**src/rtl/ped_pkg.sv**
```systemverilog
// Shared types for the pedestrian crossing controller: FSM states and vehicle lamp codes.
// No timing of its own; no backpressure.
package ped_pkg;

    typedef enum logic [2:0] {
        ST_IDLE,
        ST_WAIT_RED,
        ST_WALK,
        ST_CLEAR,
        ST_DONE
    } state_t;

    localparam logic [2:0] COL_GREEN  = 3'b001;
    localparam logic [2:0] COL_YELLOW = 3'b010;
    localparam logic [2:0] COL_RED    = 3'b100;

    function automatic logic is_legal_colour(input logic [2:0] col);
        return (col == COL_GREEN) || (col == COL_YELLOW) || (col == COL_RED);
    endfunction

endpackage

```
**src/rtl/ped_timer.sv**
```systemverilog
// 4-bit loadable down-counter pacing the walk and clearance phases; load wins over enable.
// Zero flag reflects the registered count; counting stops at zero, no backpressure.
module ped_timer (
    input  logic       c,
    input  logic       r,
    input  logic       i_load,
    input  logic       i_en,
    input  logic [3:0] i_load_val,
    output logic       o_zero
);

    logic [3:0] r_cnt;

    always_ff @(posedge c) begin
        if (r) begin
            r_cnt <= 4'd0;
        end else if (i_load) begin
            r_cnt <= i_load_val;
        end else if (i_en && (r_cnt != 4'd0)) begin
            r_cnt <= r_cnt - 4'd1;
        end
    end

    assign o_zero = (r_cnt == 4'd0);

endmodule

```
**src/rtl/ped_signal_ctrl.sv**
```systemverilog
// Pedestrian walk/don't-walk controller slaved to the vehicle lamp; all outputs registered, one cycle after the sampled event.
// Optional PED_COUNTDOWN_EN builds the clearance countdown register; otherwise countdown is tied to 0.
module ped_signal_ctrl
    import ped_pkg::*;
#(
    parameter int WALK_CYC  = 4,
    parameter int CLEAR_CYC = 3
) (
    input  logic       c,
    input  logic       r,
    input  logic [2:0] colour,
    input  logic       btn,
    output logic       walk,
    output logic       dont_walk,
    output logic       req_pending,
    output logic [3:0] countdown,
    output logic       fault
);

    localparam logic [3:0] WALK_LD  = 4'(WALK_CYC - 1);
    localparam logic [3:0] CLEAR_LD = 4'(CLEAR_CYC - 1);

    state_t     r_state;
    state_t     w_nxt_state;
    logic       r_walk;
    logic       r_dont_walk;
    logic       r_pend;
    logic       r_fault;
    logic       w_pend_nxt;
    logic       w_dw_nxt;
    logic       w_red;
    logic       w_bad;
    logic       w_load;
    logic       w_en;
    logic       w_zero;
    logic [3:0] w_load_val;

    assign w_red = (colour == COL_RED);
    assign w_bad = !is_legal_colour(colour);

    ped_timer u_timer (
        .c          (c),
        .r          (r),
        .i_load     (w_load),
        .i_en       (w_en),
        .i_load_val (w_load_val),
        .o_zero     (w_zero)
    );

    always_comb begin
        w_nxt_state = r_state;
        w_pend_nxt  = r_pend;
        w_load      = 1'b0;
        w_load_val  = WALK_LD;
        w_en        = 1'b0;
        if (w_bad || r_fault) begin
            w_nxt_state = ST_IDLE;
            w_pend_nxt  = 1'b0;
        end else begin
            case (r_state)
                ST_IDLE: begin
                    if (btn) begin
                        w_nxt_state = ST_WAIT_RED;
                        w_pend_nxt  = 1'b1;
                    end
                end
                ST_WAIT_RED: begin
                    if (w_red) begin
                        w_nxt_state = ST_WALK;
                        w_pend_nxt  = 1'b0;
                        w_load      = 1'b1;
                    end
                end
                ST_WALK: begin
                    if (!w_red) begin
                        w_nxt_state = ST_IDLE;
                    end else if (w_zero) begin
                        w_nxt_state = ST_CLEAR;
                        w_load      = 1'b1;
                        w_load_val  = CLEAR_LD;
                    end else begin
                        w_en = 1'b1;
                    end
                end
                ST_CLEAR: begin
                    if (!w_red) begin
                        w_nxt_state = ST_IDLE;
                    end else if (w_zero) begin
                        w_nxt_state = ST_DONE;
                    end else begin
                        w_en = 1'b1;
                    end
                end
                ST_DONE: begin
                    // A press on the same edge the red ends still counts for the next crossing.
                    w_pend_nxt = r_pend | btn;
                    if (!w_red) begin
                        w_nxt_state = w_pend_nxt ? ST_WAIT_RED : ST_IDLE;
                    end
                end
                default: begin
                    w_nxt_state = ST_IDLE;
                end
            endcase
        end
    end

    // Flashing starts lit on CLEAR entry and alternates while CLEAR persists.
    always_comb begin
        w_dw_nxt = 1'b1;
        if (w_nxt_state == ST_WALK) begin
            w_dw_nxt = 1'b0;
        end else if ((w_nxt_state == ST_CLEAR) && (r_state == ST_CLEAR)) begin
            w_dw_nxt = ~r_dont_walk;
        end
    end

    always_ff @(posedge c) begin
        if (r) begin
            r_state     <= ST_IDLE;
            r_walk      <= 1'b0;
            r_dont_walk <= 1'b1;
            r_pend      <= 1'b0;
            r_fault     <= 1'b0;
        end else begin
            r_state     <= w_nxt_state;
            r_walk      <= (w_nxt_state == ST_WALK);
            r_dont_walk <= w_dw_nxt;
            r_pend      <= w_pend_nxt;
            r_fault     <= r_fault | w_bad;
        end
    end

`ifdef PED_COUNTDOWN_EN
    logic [3:0] r_countdown;

    always_ff @(posedge c) begin
        if (r) begin
            r_countdown <= 4'd0;
        end else if (w_nxt_state != ST_CLEAR) begin
            r_countdown <= 4'd0;
        end else if (r_state != ST_CLEAR) begin
            r_countdown <= 4'(CLEAR_CYC);
        end else begin
            r_countdown <= r_countdown - 4'd1;
        end
    end

    assign countdown = r_countdown;
`else
    assign countdown = 4'd0;
`endif

    assign walk        = r_walk;
    assign dont_walk   = r_dont_walk;
    assign req_pending = r_pend;
    assign fault       = r_fault;

endmodule

```
**config.mk**
```make
export PLATFORM = asap7
export DESIGN_NAME = ped_signal_ctrl
export DESIGN_NICKNAME = d
export VERILOG_FILES = /design/src/rtl/ped_pkg.sv /design/src/rtl/ped_timer.sv /design/src/rtl/ped_signal_ctrl.sv
export SDC_FILE = /design/constraint.sdc
export NUM_CORES = 1
export LEC_CHECK = 0
export BUFFER_PORTS_ARGS = -buffer_cell BUFx3_ASAP7_75t_R
export CORE_ASPECT_RATIO = 1.2
export CORE_MARGIN = 1.5
export CORE_UTILIZATION = 55
export CORNER = TC
export DETAILED_ROUTE_END_ITERATION = 10
export GPL_ROUTABILITY_DRIVEN = 0
export PLACE_DENSITY = 0.82
export SLEW_MARGIN = 20
export SYNTH_ARGS = -nofsm -noshare
export SYNTH_HDL_FRONTEND = slang
export SYNTH_HIERARCHICAL = 1
export SYNTH_MINIMUM_KEEP_SIZE = 0
export SYNTH_SLANG_ARGS = --single-unit
```
**constraint.sdc**
```tcl
# times in ps, capacitances in fF
create_clock -name c -period 360 [get_ports c]
set_input_delay 54 -clock c [delete_from_list [all_inputs] [get_ports c]]
set_output_delay 54 -clock c [all_outputs]
set_load 1 [all_outputs]
```
==> summary.txt <==
Status
  – Status: finished, final reports clean

STA
  – Setup violators final: 0
  – Maximum clock frequency: about 3200 MHz
  – Worst setup margin: 48.46 ps
  – Slew Limit Fails: 0
  – Setup Skew: 3.092 ps
  – Final worst path period share: 0.8654
  – Min Tclk post-route: 311.5 ps
  – Final hold violations: 0
  – Setup_tns: 0 ps
  – RSZ-0062 raised after global routing: no
  – Actual slew at the worst max-slew pin: between 60 and 70 ps
  – Max-slew headroom: 0.7936

Synth
  – Sequential fraction of the synthesis area: 0.2846
  – Top post-synthesis cells by count: INVx1, DFFHQNx1, AND3x1, OA21x2
  – Top post-synthesis cells by area: DFFHQNx1, INVx1, OA21x2
  – Synth area leader: DFFHQNx1
  – Mean Syn Cell Area: 0.1212 µm²
  – Synth Register Bits: 11
  – Mapped Area: 11.27 µm²
  – Synth cell types: 34
  – Most frequent cell after synthesis: INVx1
  – Top FF cell, synth: DFFHQNx1
  – Share of the synthesized area in the top cell type: 0.2846
  – Async S/R FF share, synth: 0
  – Syn Inst Count: 93
  – Warnings from Yosys: 33

Setup path
  – Crit. End Element: flop
  – Critical path arrival: 351 ps
  – Type of the worst setup path: reg -> reg
  – R2R Path End: u_timer/r_cnt[1]
  – Slowest-stage cell, CP: DFFHQNx1
  – Worst path required time: ~400 ps
  – CP Launch Type: flop
  – Worst r2r src: u_timer/r_cnt[1]
  – FF-to-FF path depth: 7
  – Worst path cell trace: AND4x2 > INVx1 > OR4x1 > AOI211x1 > INVx1 > OA211x2 > AO21x1
  – Worst R2R Setup Slack: 48 ps
  – Crit-path max cell delay: roughly 70 ps
  – Most used cell, CP: INVx1
  – Crit Path Max Fanout: 6

Routing
  – WL M2: between 60 and 70 µm
  – Initial DRC Count: 30
  – WL M4: roughly 18 µm
  – Routed wl M3: 93 µm
  – Final ANT Viol Nets: 0
  – First-pass iteration count of the detailed router: 2
  – Via-per-instance ratio: roughly 6
  – Routed WL per cell: around 1.4 µm
  – Vias: slightly above 800
  – # DRC: 0
  – Final wirelength: approximately 190 µm

GRT
  – GRT M4 Usage: 0.01552
  – GRT Total Usage: 0.04471
  – Grt peak-use layer: M2
  – First-pass GRT wire length: 318 µm
  – Vias in the first global route: 755
  – GR Layer Usage M3: 0.08845
  – Largest net degree at the start of global routing: 9
  – M2 usage: 0.09003
  – Total gr overflow: 0

Worst hold path
  – Hold Path Depth: 2
  – Min-Delay Startpoint: r
  – Tightest Hold Check Type: in -> reg
  – Hold EP: fault

Floorplan
  – IO Count: 14
  – Initial Util: 0.5983
  – # rows: 17
  – Die area: ~57 µm²
  – Chip width: 7.132 µm
  – Die H: approximately 8.0 µm
  – Total core area: 18.84 µm²

Final layout
  – Post-route cell area: 12.92 µm²
  – ANT cells: 0
  – Area delta synth->final: 14.62%
  – Layout cell share with drive strength beyond 1: 0.3558
  – Layout Cells excl Fill: 138
  – Final nets: 111

Clock network
  – Skew-Pair Late Insertion Delay: 41 ps
  – Root buffer cell: BUFx2
  – CTS clk-pin slew, worst paths: 22 ps
  – Htree depth: 1
  – Cts hold-fix bufs: 0
  – Total CTS buffers: 3
  – # resized after CTS: 0
  – CTS max path bufs: 2
  – CTS tree: done
  – Post-CTS Setup Inserts: 0
  – Clk sinks: 11

Job
  – Max cap viols: 0

Pwr
  – Total power: 74.67 µW
  – Peak supply drop: 1.685 mV
  – Power density of the placed cells: around 5800 nW/µm²
  – Lkg Pwr: between 0.01 and 0.015 µW

Placed design
  – Dpl ws: 50.63 ps
  – Post-DP Area: 12.63 µm²
  – Dpl hpwl: ~150 µm
  – Inst Count DP: 134
  – IO buf count: 9
==> worst max-delay path by stage <==
stage                           from          endpoint  slack, ps  depth (start not counted)
finish              u_timer/r_cnt[1]  u_timer/r_cnt[1]         48                          7
global route        u_timer/r_cnt[1]  u_timer/r_cnt[1]         39                          7
CTS                 u_timer/r_cnt[1]  u_timer/r_cnt[1]         49                          7
detailed placement  u_timer/r_cnt[1]  u_timer/r_cnt[1]         51                          7
floorplan           u_timer/r_cnt[1]  u_timer/r_cnt[1]         67                          7
global placement    u_timer/r_cnt[1]  u_timer/r_cnt[1]         57                          7
==> cells in the final DEF (no fill, tap or decap), drive strengths merged <==
master,synthesis,final
AO21,1,1
OR3,3,3
NAND2,3,3
OAI21,3,3
OA31,2,2
AO32,3,3
OR4,2,2
AOI21,2,2
AND5,1,1
XOR2,1,1
TIEHI,1,1
OA211,4,4
NOR2,3,3
OR5,1,1
TIELO,1,6
OA21,6,6
OA22,1,1
AO31,2,2
AND3,8,8
OR2,1,1
AOI211,1,1
AND4,4,4
BUF,7,13
INV,16,16
AND2,4,4
XNOR2,1,1
DFFHQN,11,11
==> per-stage QoR <==
step / hold slack (ps) / utilization
finish: 24.04 / 0.6858
global route: 22.20 / 0.6858
detailed placement: 70.81 / 0.6703
floorplan: 51.41 / -
global placement: 70.47 / 0.6703
CTS: 22.94 / 0.6858
==> state kept, by name (all words and copies together), names as in the netlist <==
signal	cells
u_timer/r_cnt	4
fault	1
req_pending	1
walk	1
dont_walk	1
r_state	3
==> cells by family (layout without fill, tap and decap cells) <==
| kind of cell | Yosys count | in the layout | share of synthesized area |
|---|---|---|---|
| buf+inv | 23 | 29 | 0.1190 |
| other cells | 2 | 7 | 0.007762 |
| flops | 11 | 11 | 0.2846 |
| compound gates | 25 | 25 | 0.2950 |
| xor+xnor | 2 | 2 | 0.02975 |
| simple gates | 30 | 30 | 0.2639 |
==> power by group <==
group	internal [µW]	total, µW	switching (µW)
Clock	11.2	23.4	12.1
Combinational	6.67	13.3	6.58
Sequential	37.0	38.0	0.980
==> routing by layer <==
metal	vias to the layer above	share of wire
M6	0	0
M1	337	-
M2	428	0.36
M7	-	0
M5	0	0.043
M3	53	0.50
M4	12	0.096
==> final cells by class <==
type,instances,area (µm²)
multi-input cells,57,6.634
fillers,114,5.919
tie cells,7,0.3062
inverters,16,0.6998
clock buffers,4,0.2916
repair buffers,9,0.7873
flip-flops and latches,11,3.208
well taps,34,0.9914
==> critical path, delay by kind of cell, from the launching register on <==
| kind | cells | cell delay [ps] |
|---|---|---|
| AND/OR/NAND/NOR | 2 | 99 |
| AO/OA/AOI/OAI | 3 | 97 |
| flip-flops | 1 | 70 |
| buffers and inverters | 2 | 42 |
Note: power is estimated with default switching activity, not from simulation.
